### config.mk
export PLATFORM = asap7
export DESIGN_NAME = jtpinpon_psgctl
export DESIGN_NICKNAME = d
export VERILOG_FILES = /design/src/rtl/jtpinpon_pkg.sv /design/src/rtl/jtpinpon_psgfifo.sv /design/src/rtl/jtpinpon_psgctl.sv
export SDC_FILE = /design/constraint.sdc
export NUM_CORES = 1
export LEC_CHECK = 0
export BUFFER_PORTS_ARGS = -buffer_cell BUFx2_ASAP7_75t_R
export CORE_MARGIN = 1.5
export CORE_UTILIZATION = 30
export CORNER = BC
export CTS_CLUSTER_DIAMETER = 5
export CTS_CLUSTER_SIZE = 12
export DETAILED_ROUTE_END_ITERATION = 12
export GPL_TIMING_DRIVEN = 1
export PLACE_DENSITY_LB_ADDON = 0.3
export REMOVE_ABC_BUFFERS = 1
export SETUP_SLACK_MARGIN = 30.0
export SYNTH_ARGS = -nofsm -noshare
export SYNTH_HDL_FRONTEND = slang
export SYNTH_SLANG_ARGS = --single-unit
### constraint.sdc
# times in ps, capacitances in fF
create_clock -name clk -period 348 [get_ports clk]
set_input_delay 34.8 -clock clk [delete_from_list [all_inputs] [get_ports clk]]
set_output_delay 34.8 -clock clk [all_outputs]
set_load 1 [all_outputs]
### src/rtl/jtpinpon_pkg.sv
// Shared definitions for the PSG write scheduler: FSM encoding and the
// default READY timeout.
package jtpinpon_pkg;

    typedef enum logic [1:0] {
        ST_IDLE   = 2'd0,
        ST_SETUP  = 2'd1,
        ST_STROBE = 2'd2,
        ST_RECOV  = 2'd3
    } psg_state_e;

    // cen ticks allowed for READY to return before a write is forced complete
    localparam int TO_MAX_DEF = 255;

endpackage

### src/rtl/jtpinpon_psgfifo.sv
// Small register FIFO holding bytes queued for the PSG. Pointers carry an
// extra wrap bit so full and empty are distinguished without a counter.
module jtpinpon_psgfifo #(
    parameter int AW = 2
) (
    input  logic          clk,
    input  logic          rst_n,
    input  logic          push_i,
    input  logic          pop_i,
    input  logic [7:0]    din_i,
    output logic [7:0]    dout_o,
    output logic [AW:0]   level_o,
    output logic          full_o,
    output logic          empty_o
);

    localparam int DEPTH = 2**AW;

    logic [7:0]  mem_q [DEPTH];
    logic [AW:0] wr_ptr_q, rd_ptr_q;

    // Storage write port.
    // NOTE: the data array is not reset; only the pointers define which entries are valid.
    always_ff @(posedge clk) begin
        if (push_i) mem_q[wr_ptr_q[AW-1:0]] <= din_i;
    end

    // Pointer registers; they wrap naturally through the extra top bit.
    // NOTE: sequential state uses non-blocking assignments so every flop samples pre-edge values.
    always_ff @(posedge clk or negedge rst_n) begin
        if (!rst_n) begin
            wr_ptr_q <= '0;
            rd_ptr_q <= '0;
        end else begin
            if (push_i) wr_ptr_q <= wr_ptr_q + 1'b1;
            if (pop_i)  rd_ptr_q <= rd_ptr_q + 1'b1;
        end
    end

    assign dout_o  = mem_q[rd_ptr_q[AW-1:0]];
    assign level_o = wr_ptr_q - rd_ptr_q;
    assign empty_o = (wr_ptr_q == rd_ptr_q);
    assign full_o  = (wr_ptr_q[AW-1:0] == rd_ptr_q[AW-1:0]) && (wr_ptr_q[AW] != rd_ptr_q[AW]);

endmodule

### src/rtl/jtpinpon_psgctl.sv
// Write scheduler between the main Z80 bus and the SN76489 PSG. The CPU
// writes land in a latch, a trigger access queues the latched byte, and an
// FSM clocked by cen replays queued bytes using the PSG READY handshake.
module jtpinpon_psgctl
    import jtpinpon_pkg::*;
#(
    parameter int AW     = 2,
    parameter int TO_MAX = TO_MAX_DEF
) (
    input  logic          clk,
    input  logic          rst_n,
    input  logic          cen,
    input  logic          lat_we,
    input  logic [7:0]    lat_din,
    input  logic          trig_we,
    output logic          wait_n,
    output logic [7:0]    psg_din,
    output logic          psg_cs_n,
    output logic          psg_wr_n,
    input  logic          psg_ready,
    output logic [AW:0]   level,
    output logic          busy,
    output logic          to_err
);

    localparam int            CW     = $clog2(TO_MAX + 1);
    localparam logic [CW-1:0] TO_LIM = CW'(TO_MAX);

    psg_state_e    state_q, state_d;
    logic [7:0]    lat_q;
    logic          trig_q;
    logic          pend_q, pend_d;
    logic [7:0]    din_q, din_d;
    logic [CW-1:0] cnt_q, cnt_d;
    logic          err_q, err_d;

    logic          trig_rise, push_req, push_ok, pop;
    logic [7:0]    fifo_dout;
    logic          fifo_full, fifo_empty;
    logic [CW-1:0] cnt_inc;
    logic          timeout;

    jtpinpon_psgfifo #(.AW(AW)) u_fifo (
        .clk     (clk),
        .rst_n   (rst_n),
        .push_i  (push_ok),
        .pop_i   (pop),
        .din_i   (lat_q),
        .dout_o  (fifo_dout),
        .level_o (level),
        .full_o  (fifo_full),
        .empty_o (fifo_empty)
    );

    // A trigger edge, or one held over from a full queue, pushes as soon as
    // there is room; a pop on the same clk makes room at full.
    assign trig_rise = trig_we && !trig_q;
    assign push_req  = trig_rise || pend_q;
    assign push_ok   = push_req && (!fifo_full || pop);
    assign pend_d    = push_req && !push_ok;

    // Timeout counter step, saturating at the limit.
    assign cnt_inc = (cnt_q == TO_LIM) ? cnt_q : cnt_q + CW'(1);
    assign timeout = (cnt_inc == TO_LIM);

    // CPU-side registers: data latch, trigger edge detector, pending push.
    always_ff @(posedge clk or negedge rst_n) begin
        if (!rst_n) begin
            lat_q  <= '0;
            trig_q <= 1'b0;
            pend_q <= 1'b0;
        end else begin
            if (lat_we) lat_q <= lat_din;
            trig_q <= trig_we;
            pend_q <= pend_d;
        end
    end

    // Next-state logic for the PSG-side FSM; everything advances only on cen.
    // NOTE: every signal gets a default first so no path leaves it unassigned (no latches).
    always_comb begin
        state_d = state_q;
        din_d   = din_q;
        cnt_d   = cnt_q;
        err_d   = err_q;
        pop     = 1'b0;
        if (cen) begin
            case (state_q)
                ST_IDLE: begin
                    if (!fifo_empty) begin
                        din_d   = fifo_dout;
                        state_d = ST_SETUP;
                    end
                end
                ST_SETUP: begin
                    cnt_d   = '0;
                    state_d = ST_STROBE;
                end
                ST_STROBE: begin
                    cnt_d = cnt_inc;
                    if (!psg_ready) begin
                        state_d = ST_RECOV;
                    end else if (timeout) begin
                        pop     = 1'b1;
                        err_d   = 1'b1;
                        state_d = ST_IDLE;
                    end
                end
                ST_RECOV: begin
                    cnt_d = cnt_inc;
                    if (psg_ready) begin
                        pop     = 1'b1;
                        state_d = ST_IDLE;
                    end else if (timeout) begin
                        pop     = 1'b1;
                        err_d   = 1'b1;
                        state_d = ST_IDLE;
                    end
                end
                default: state_d = ST_IDLE;
            endcase
        end
    end

    // PSG-side state registers.
    always_ff @(posedge clk or negedge rst_n) begin
        if (!rst_n) begin
            state_q <= ST_IDLE;
            din_q   <= '0;
            cnt_q   <= '0;
            err_q   <= 1'b0;
        end else begin
            state_q <= state_d;
            din_q   <= din_d;
            cnt_q   <= cnt_d;
            err_q   <= err_d;
        end
    end

    // Strobes decode straight from the state so an async reset releases them at once.
    assign psg_cs_n = !((state_q == ST_SETUP) || (state_q == ST_STROBE));
    assign psg_wr_n = !(state_q == ST_STROBE);
    assign psg_din  = din_q;
    assign wait_n   = !pend_q;
    assign busy     = !fifo_empty || (state_q != ST_IDLE);
    assign to_err   = err_q;

endmodule
==> metrics, run 1 <==
Routed wire per std cell=around 1.7 µm; number of global-route vias before repair=~3000; Crit Path Class=register to register; GR Util All Layers=4.32%; terminus of the critical flop-to-flop path=u_fifo.mem_q[0][7]; CTS tree=built; share of power burned in registers=around 38%; cell area after synthesis=53.6 µm²; Setup TNS=0 ps; total congestion overflow=0; gpl congestion=0.515; yosys warns=1; fmax=3.83 GHz; sequential share of the synthesized area=42.2%; largest area contributor in the netlist=DFFASRHQNx1; port bufs=29; drt drc=0; drt total wl=923 µm; M2 WL=about 420 µm; Net Sw Frac=a little over a third; area fraction in compound gates after synthesis=between 30 and 40%; count leader, synth=INVx1; CTS Hold Bufs=10; XOR/XNOR Fraction of Synth Area=3.02%; via count=around 3300; Post-synth top cells=INVx1, OA21x2, DFFASRHQNx1; post-synthesis adder-cell area fraction=less than 1%; Reg area=22.6 µm²; Starting Density=30.4%; Simple-Gate Fraction of Synth Area=11.6%; Comb power frac=about 46%; Die Y=~16 µm; synthesized flop and latch total=67; ant diodes=0; Hold Vio Cnt, Final=0; Syn Inst Count=around 370; Worst Setup End Kind=register; post-route insts no fill=538; Clk pwr share=between 10% and 20%; Final Critical Period=between 200 and 300 ps; Die W=approximately 16 µm; TritonCTS buffer count=9; clock latency on the worst-skew pair=roughly 47 ps; Slew @ Worst Pin=~120 ps; critical path fanouts, max=39; Hold Path Class=primary input to async pin; first-pass detailed-route iteration total=3; Final Core Density=between 30% and 40%; layout cell share with drive strength beyond 1=between 30% and 40%; final worst-path cycle share=roughly 75%; number of unique standard cell types used by synthesis=32; Switch Pwr=about 0.00055 W; pin count of the biggest net entering global routing=40; post-CTS sizing=0; synth top area cells=DFFASRHQNx1, DFFHQNx1, AO211x2; Setup crit start kind=register; H-tree depth=3; ordered cell list for the critical path=OR4x1 > AO21x1 > OR3x2 > BUFx3 > AOI21x1 > OA21x2; CP max stage delay=about 55 ps; top_reg_cell synth=DFFASRHQNx1; Leak=slightly below 30 nW; clock skew=between 2 and 3 ps; Top Layer Used=M5; Vias/cell=6.19; Async SR Flop Fraction=between 50% and 60%; IO Pins=30; Internal=0.000986 W; Detailed Place HPWL=689 µm; Rel. slew slack=62.6%; M3 WL=between 400 and 500 µm; CTS sink cnt=67; RR Startpoint=cnt_q[4]; maximum vdd drop=around 4200 µV; M4 Routed Length=57 µm; Final nets=450; P per Cell Area=about 25000 nW/µm²; P&R area growth vs syn=14.3%; Iteration-0 DRC Markers=36; Maximum Capacitance Violations=0; Max Slew Vio Count=0; Reg2Reg Setup Slack=~87 ps; root buffer cell=BUFx4; RSZ-0062 raised after global routing=false; Placed Cells incl. Taps=between 500 and 600; # fillers=~830; clk buf depth=2; core area=176 µm²; footprint of the multi-input gates=around 26 µm²; global-route wire length before repair=roughly 1500 µm; Critical Path RT=between 300 and 400 ps; Reg clk slew, reported paths=approximately 18 ps; worst reg-to-reg path cell count=6; Die Area=approximately 270 µm²; status=finished clean; largest family of logic cells by synthesized area=compound AO/OA/AOI/OAI gates; total setup buffers inserted after CTS=0; num rows=a little under 50; share of the synthesized area in the top cell type=between 20 and 25%; Routed Antenna Nets=0; Final setup viols=0; Slowest-stage cell, CP=DFFASRHQNx1; Synth Area per Inst=around 0.15 µm²; crit path DAT=roughly 300 ps
## worst max-delay path by stage
stage               slack [ps]               start                 end  cells after the start
CTS                         87            cnt_q[5]  u_fifo.mem_q[0][7]                      6
global route                77            cnt_q[5]  u_fifo.mem_q[0][2]                      6
detailed placement          84            cnt_q[5]  u_fifo.mem_q[0][7]                      6
finish                      87            cnt_q[4]  u_fifo.mem_q[0][7]                      6
floorplan                    7  u_fifo.rd_ptr_q[1]  u_fifo.wr_ptr_q[2]                      4
global placement            88            cnt_q[7]  u_fifo.mem_q[1][2]                      6
## per-stage QoR
step / area (µm²) / power [W] / hold slack [ps] / setup WS [ps]
2_1_floorplan: 53.1 / 0.00116 / 17.9 / 6.91
3_3_place_gp: 58.4 / 0.00129 / 36.6 / 87.6
3_5_place_dp: 58.4 / 0.00130 / 37.6 / 83.8
4_1_cts: 61.3 / 0.00155 / 7.02 / 86.6
5_1_grt: 61.3 / 0.00160 / 5.58 / 77.0
6_report: 61.3 / 0.00154 / 6.69 / 87.2
## state kept, by name, indices dropped and copies added (netlist names)
name	cells
u_fifo.rd_ptr_q	3
trig_q	1
u_fifo.wr_ptr_q	3
state_q	2
u_fifo.mem_q	32
pend_q	1
psg_din	8
cnt_q	8
to_err	1
lat_q	8
## cell type report
| type | count | share of cell area [%] |
|---|---|---|
| Sequential cell | 67 | 36.9 |
| Timing Repair Buffer | 43 | 5.21 |
| Multi-Input combinational cell | 216 | 42.7 |
| Tie cell | 35 | 2.50 |
| Clock buffer | 13 | 2.98 |
| Tap cell | 98 | 4.67 |
| Clock inverter | 3 | 0.476 |
| Inverter | 63 | 4.55 |
## cells in the final DEF, fill, tap and decap left out, types with 8 or more instances in the layout
| cell | synthesis | final |
|---|---|---|
| OA211x2 | 19 | 19 |
| XNOR2x2 | 8 | 8 |
| AOI211x1 | 9 | 9 |
| TIEHIx1 | 1 | 35 |
| AOI21x1 | 14 | 14 |
| OA21x2 | 39 | 39 |
| BUFx2 | 12 | 39 |
| DFFHQNx1 | 32 | 32 |
| DFFASRHQNx1 | 35 | 35 |
| OR3x1 | 15 | 15 |
| INVx1 | 62 | 62 |
| NOR2x1 | 14 | 14 |
| AO211x2 | 25 | 25 |
| NAND2x1 | 23 | 23 |
| BUFx4 | 0 | 9 |
| AO21x1 | 21 | 21 |
## routing by layer
| metal | GRT usage (%) | vias to the layer above |
|---|---|---|
| M1 | - | 1343 |
| M2 | 10.3 | 1835 |
| M3 | 7.83 | 124 |
| M4 | 1.18 | 26 |
| M5 | 1.92 | 0 |
| M6 | 0 | 0 |
| M7 | 0 | - |
## power groups by stage
stage,logic [W],clock network [W],registers (W)
finish,0.000702,0.000254,0.000582
global route,0.000741,0.000268,0.000590
CTS,0.000709,0.000258,0.000582
detailed placement,0.000706,0,0.000593
global placement,0.000703,0,0.000591
floorplan,0.000559,0,0.000602
## cell families after synthesis
family	count (synthesis)
adder cells (fa/ha/maj)	1
AO/OA/AOI/OAI	136
AND/OR/NAND/NOR	69
buffers and inverters	85
XOR/XNOR	10
other	1
flip-flops	67
## worst max-delay path: cells and delay by family (launching register included)
kind	cells	cell delay [ps]
flops	1	55
simple gates	2	64
buf+inv	1	42
compound gates	3	84
Note: power is estimated with default switching activity, not from simulation.
==> run 2: changes to the inputs <==
==> constraint.sdc (replaced) <==
# times in ps, capacitances in fF
create_clock -name clk -period 250 [get_ports clk]
set_input_delay 25 -clock clk [delete_from_list [all_inputs] [get_ports clk]]
set_output_delay 25 -clock clk [all_outputs]
set_load 1 [all_outputs]
==> run 2 against run 1 <==
  * Hold slack lost 2.5 ps
  * Sequential share of layout area is 2.1 points lower
  * Critical path depth unchanged
  * Critical path type is now register to output pin
  * Sequential power grew 35%
  * Utilization increased by 2.1 points
  * Register-to-register slack got worse by 53 ps
  * First-iteration DRC count up 69%
  * Highest routed layer unchanged
  * Via count up 6.9%
  * Sequential cell count did not move
  * Routed wire length grew 8.5%
  * Largest power group unchanged
  * Non-clock buffer count is 41 higher
==> metrics, run 2 (synthesis results as in run 1) <==
gpl congestion=0.507 (-1.5%); post-route insts no fill=579 (+7.6%); M2 WL=429 µm (+1.9%); drt total wl=1000 µm (+8.5%); Final nets=491 (+9.1%); final worst-path cycle share=between 80 and 90%; Overall Power=0.00228 W (+48%); root buffer cell=BUFx4; Reg clk slew, reported paths=15 ps (-2 ps); global-route wire length before repair=1600 µm (+8.5%); Critical path origin=u_fifo.rd_ptr_q[0]; critical path fanouts, max=3 (-92%); Final Core Density=36.8% (+2.1 points); GR Util All Layers=4.65% (+0.33 points); Iteration-0 DRC Markers=61 (+69%); port bufs=29 (unchanged); num rows=49 (unchanged); crit path capture=busy; via count=3556 (+6.9%); CTS sink cnt=67 (unchanged); crit path DAT=191 ps (-109 ps); fmax=~4.6 GHz; CTS tree=built; terminus of the critical flop-to-flop path=u_fifo.mem_q[1][1]; Routed Antenna Nets=0 (unchanged); Largest register FFs=32 (unchanged); layout cell share with drive strength beyond 1=42.2% (+6.1 points); Setup crit start kind=register; footprint of the multi-input gates=26.3 µm² (+0.67%); maximum vdd drop=6690 µV (+60%); P per Cell Area=35000 nW/µm² (+40%); most common cell after layout, fill and taps aside=INVx1; Max Slew Vio Count=0 (unchanged); TritonCTS buffer count=9 (unchanged); Final Critical Period=around 220 ps; Leak=33.8 nW (+13%); Critical Path RT=225 ps (-162 ps); Slowest-stage cell, CP=DFFASRHQNx1; Detailed Place HPWL=733 µm (+6.4%); clk buf depth=2 (unchanged); Slew @ Worst Pin=124 ps (+4.43 ps); Crit Path Class=register to output pin; Hold Path Class=primary input to register; H-tree depth=3 (unchanged); # fillers=858 (+3.6%); RR Startpoint=cnt_q[6]; clock skew=2.84 ps (-0.0823 ps); Die Y=16.4 µm (unchanged); Die Area=268 µm² (unchanged); P&R area growth vs syn=21.3%; critical path's most frequent cell=BUFx3; M3 WL=480 µm (+17%); M4 Routed Length=61 µm (+7.0%); Reg area=22.6 µm² (unchanged); clock latency on the worst-skew pair=46 ps (about the same); drt drc=0 (unchanged); total congestion overflow=0 (unchanged); pin count of the biggest net entering global routing=36 (-10%); Worst Setup End Kind=output pin; status=finished clean; Final setup viols=0 (unchanged); Starting Density=30.4% (unchanged); Routed wire per std cell=1.73 µm (+0.77%); CP max stage delay=47 ps (-9 ps); Die W=16.4 µm (unchanged); Placed Cells incl. Taps=522 (+2.0%); IO Pins=30 (unchanged); number of global-route vias before repair=3278 (+9.5%); ordered cell list for the critical path=BUFx3 > XNOR2x2 > AND3x4 > AND3x1 > INVx1 > BUFx3; core area=176 µm² (unchanged); worst reg-to-reg path cell count=6 (unchanged); Reg2Reg Setup Slack=35 ps (-53 ps); ant diodes=0 (unchanged); Maximum Capacitance Violations=0 (unchanged); first-pass detailed-route iteration total=2 (-1); Vias/cell=6.14 (-0.72%); Hold Vio Cnt, Final=0 (unchanged); Rel. slew slack=61.2% (-1.4 points); RSZ-0062 raised after global routing=true; most frequent cells in the layout=INVx1, BUFx2, OA21x2, DFFASRHQNx1, TIEHIx1
## run 2: final cells by class
class,instances,area share (%)
Clock buffer,13,2.67
Tie cell,35,2.36
Clock inverter,3,0.336
Multi-Input combinational cell,216,40.5
Tap cell,98,4.40
Sequential cell,67,34.8
Inverter,63,4.40
Timing Repair Buffer,84,10.5
## run 2: through the flow
step | setup WS, ps | hold WS, ps | instance area (µm²) | TNS, ps
floorplan | -91.1 | 8.10 | 53.1 | -2576
global placement | 22.3 | 28.3 | 59.3 | 0
detailed placement | 21.2 | 28.5 | 59.3 | 0
CTS | 30.5 | 0.0418 | 64.0 | 0
global route | 25.9 | 2.46 | 65.0 | 0
finish | 33.9 | 4.18 | 65.0 | 0
## run 2: timing repair
action,in CTS,in global routing
gates cloned,0,0
setup buffers,13,8
setup endpoints to repair,27,14
pin swaps,5,4
hold endpoints to repair,18,2
hold buffers,18,2
gates resized for setup,6,5
## run 2: where the power goes
part / switching (W) / internal [W] / leakage [nW]
Combinational: 0.000549 / 0.000608 / 23.4
Clock: 0.000150 / 0.000182 / 1.60
Sequential: 0.000105 / 0.000683 / 8.79
Total: 0.000804 / 0.00147 / 33.8
## run 2: how the worst min path moves through the flow
stage | startpoint | end | slack [ps] | cells past startpoint
finish | psg_ready | to_err | 4 | 4
floorplan | rst_n | cnt_q[0] | 8 | 0
global route | psg_ready | to_err | 2 | 4
CTS | lat_din[7] | lat_q[7] | 0.04 | 3
detailed placement | trig_we | trig_q | 28 | 1
global placement | trig_we | trig_q | 28 | 1
## run 2: layer usage
metal / part of all wire, % / global-route usage [%]
M6: 0 / 0
M5: 2.9 / 1.61
M4: 6.1 / 1.31
M3: 48 / 9.13
M2: 43 / 10.6
M7: 0 / 0
## run 2: worst max-delay path, delay by kind of cell, from the launching register on
kind	cells	cell delay, ps
xor+xnor	1	23
buf+inv	3	36
flops	1	47
simple gates	2	39
==> run 3: changes to the inputs <==
--- a/config.mk
+++ b/config.mk
@@ -7,12 +7,13 @@
 export LEC_CHECK = 0
 export BUFFER_PORTS_ARGS = -buffer_cell BUFx2_ASAP7_75t_R
 export CORE_MARGIN = 1.5
-export CORE_UTILIZATION = 30
+export CORE_UTILIZATION = 46
 export CORNER = BC
 export CTS_CLUSTER_DIAMETER = 5
 export CTS_CLUSTER_SIZE = 12
 export DETAILED_ROUTE_END_ITERATION = 12
 export GPL_TIMING_DRIVEN = 1
+export MAX_ROUTING_LAYER = M5
 export PLACE_DENSITY_LB_ADDON = 0.3
 export REMOVE_ABC_BUFFERS = 1
 export SETUP_SLACK_MARGIN = 30.0
==> run 3 against run 2 <==
  * Routed wire length down 6.5%
  * Cell count down 4.8%
  * Clock-buffer cell count unchanged
  * Sequential share of layout area up 0.79 points
  * Largest power group unchanged
  * Hold slack worse by 2.7 ps
  * Critical path type unchanged
  * Critical endpoint unchanged
  * First-iteration DRC count up 130%
  * Highest routed layer unchanged
  * Via count up 0.90%
  * Non-clock buffer count down 9
  * Total power down 2.9%
==> metrics, run 3 (synthesis results as in run 1) <==
status=finished clean; critical path fanouts, max=3 (unchanged); Detailed Place HPWL=665 µm (-9.2%); Hold Path Class=primary input to register; Reg clk slew, reported paths=16 ps (about the same); Die Y=13.8 µm (-16%); Max Slew Vio Count=0 (unchanged); Final nets=483 (-1.6%); Switch Pwr=0.000788 W (-1.9%); Critical Path RT=225 ps (about the same); share of power burned in registers=35.9% (+1.3 points); Comb power frac=50.2% (-0.6 points); pin count of the biggest net entering global routing=40 (+11%); Final setup viols=0 (unchanged); Routed wire per std cell=1.70 µm (-1.7%); gpl congestion=0.594 (+17%); total congestion overflow=0 (unchanged); CTS sink cnt=67 (unchanged); CTS tree=built; Slew @ Worst Pin=126 ps (+2.07 ps); worst hold margin=1.46 ps (-2.72 ps); crit path DAT=190 ps (about the same); Internal=0.00142 W (-3.5%); Net Sw Frac=35.7% (+0.36 points); port bufs=29 (unchanged); most frequent cells in the layout=INVx1, BUFx2, OA21x2, DFFASRHQNx1, TIEHIx1; Clk pwr share=13.9% (-0.7 points); pre-CTS setup slack=17.8 ps (-3.35 ps); global-route wire length before repair=1560 µm (-2.5%); drt total wl=936 µm (-6.5%); drt drc=0 (unchanged); footprint of the multi-input gates=26.4 µm² (+0.33%); number of global-route vias before repair=3249 (-0.88%); maximum vdd drop=8910 µV (+33%); RSZ-0062 raised after global routing=true; Die Area=190 µm² (-29%); Setup crit start kind=register; clock skew=3.36 ps (+0.522 ps); GR Util All Layers=7.93% (+3.3 points); TritonCTS buffer count=9 (unchanged); IO Pins=30 (unchanged); critical path's most frequent cell=BUFx3; fmax=4.65 GHz (+0.43%); ordered cell list for the critical path=BUFx3 > XNOR2x2 > AND3x4 > AND3x1 > INVx1 > BUFx3; # fillers=542 (-37%); CP delay by family, top=flip-flops; P&R area growth vs syn=18.6%; final worst-path cycle share=86.1% (-0.37 points); Slowest-stage cell, CP=DFFASRHQNx1; clk buf depth=2 (unchanged); Crit Path Class=register to output pin; Routed Antenna Nets=0 (unchanged); core area=113 µm² (-36%); Buf+Inv Stages, Crit Path=3 (unchanged); Largest register FFs=32 (unchanged); CP max stage delay=47 ps (about the same); Maximum Capacitance Violations=0 (unchanged); num rows=39 (-20%); Starting Density=47.4% (+17 points); via count=3588 (+0.90%); clock latency on the worst-skew pair=47 ps (about the same); Rel. slew slack=60.5% (-0.65 points); Worst Setup End Kind=output pin; first-pass detailed-route iteration total=2 (unchanged); final setup margin=34.9 ps (+0.931 ps); Final Critical Period=215 ps (-0.931 ps); root buffer cell=BUFx4; Leak=32.9 nW (-2.7%); Vias/cell=6.51 (+6.0%); Reg area=22.6 µm² (unchanged); Die W=13.8 µm (-16%); most common cell after layout, fill and taps aside=INVx1; ant diodes=0 (unchanged); Hold Vio Cnt, Final=0 (unchanged); Iteration-0 DRC Markers=139 (+130%); P per Cell Area=34800 nW/µm² (-0.73%); layout cell share with drive strength beyond 1=41.0% (-1.2 points); H-tree depth=3 (unchanged)
==> run 3: changes by cell type in the layout (fill, tap and decap cells not counted) <==
| cell | delta |
|---|---|
| BUFx4f | +2 |
| OR3x1 | +1 |
| BUFx24 | -1 |
| BUFx12 | +1 |
| BUFx6f | -1 |
| BUFx3 | -7 |
| BUFx2 | -3 |
==> run 3: what timing repair did <==
item | in CTS | in global routing
hold buffers | 12 | 6
pin swaps | 0 | 4
endpoints found under the setup margin | 35 | 22
resized for setup | 6 | 6
endpoints found under the hold margin | 20 | 6
setup buffers | 12 | 5
gates cloned | 0 | 1
==> run 3: worst paths after layout <==
kind,endpoint,from,slack [ps],cells after the start
worst max-delay path,busy,u_fifo.rd_ptr_q[0],35,6
worst min-delay path,lat_q[6],lat_din[6],1,3
worst max register to register,u_fifo.mem_q[3][3],u_fifo.rd_ptr_q[0],36,7
worst min register to register,u_fifo.mem_q[3][1],u_fifo.mem_q[3][1],38,1
max in group asynchronous,lat_q[3],rst_n,214,2
min in group asynchronous,cnt_q[2],rst_n,4,2
==> run 3: through the flow <==
step / cells / cell area, µm² / total power [W] / util [%] / TNS (ps)
6_report: 551 / 63.6 / 0.00221 / 56.2 / 0
5_1_grt: 551 / 63.6 / 0.00229 / 56.2 / 0
4_1_cts: 539 / 62.4 / 0.00219 / 55.2 / 0
3_5_place_dp: 499 / 58.5 / 0.00183 / 51.7 / 0
3_3_place_gp: 499 / 58.5 / 0.00182 / 51.7 / 0
2_1_floorplan: 381 / 53.1 / 0.00162 / - / -2576
==> run 3: cell type report <==
class	instances	share of cell area [%]
multi-input combinational	217	41.6
sequential	67	35.6
timing repair buffer	75	9.54
inverter	63	4.50
tap	78	3.58
clock buffer	13	2.48
tie	35	2.41
clock inverter	3	0.344
==> run 3: worst reg2reg max path: stages, from the launching register on <==
cell and delay [ps]:
DFFASRHQNx1 47, BUFx3 16, XNOR2x2 27, AND4x1 14, BUFx6f 22, AO21x1 42, BUFx3 23, AOI21x1 13
==> run 3: metal layers <==
metal	up-vias	part of all wire [%]	routed length [µm]	GRT usage, %
M7	-	0	0	-
M4	20	7.1	66	1.40
M3	183	46	434	11.1
M5	0	2.5	23	2.06
M6	0	0	0	-
M2	1974	44	412	15.3
M1	1411	-	-	-
==> run 3: power by group through the flow <==
stage               clock, W  sequential (W)  combinational, W
floorplan                  0        0.000838          0.000778
global placement           0        0.000824          0.000995
detailed placement         0        0.000825           0.00100
CTS                 0.000311        0.000799           0.00108
global route        0.000323        0.000805           0.00116
finish              0.000306        0.000794           0.00111
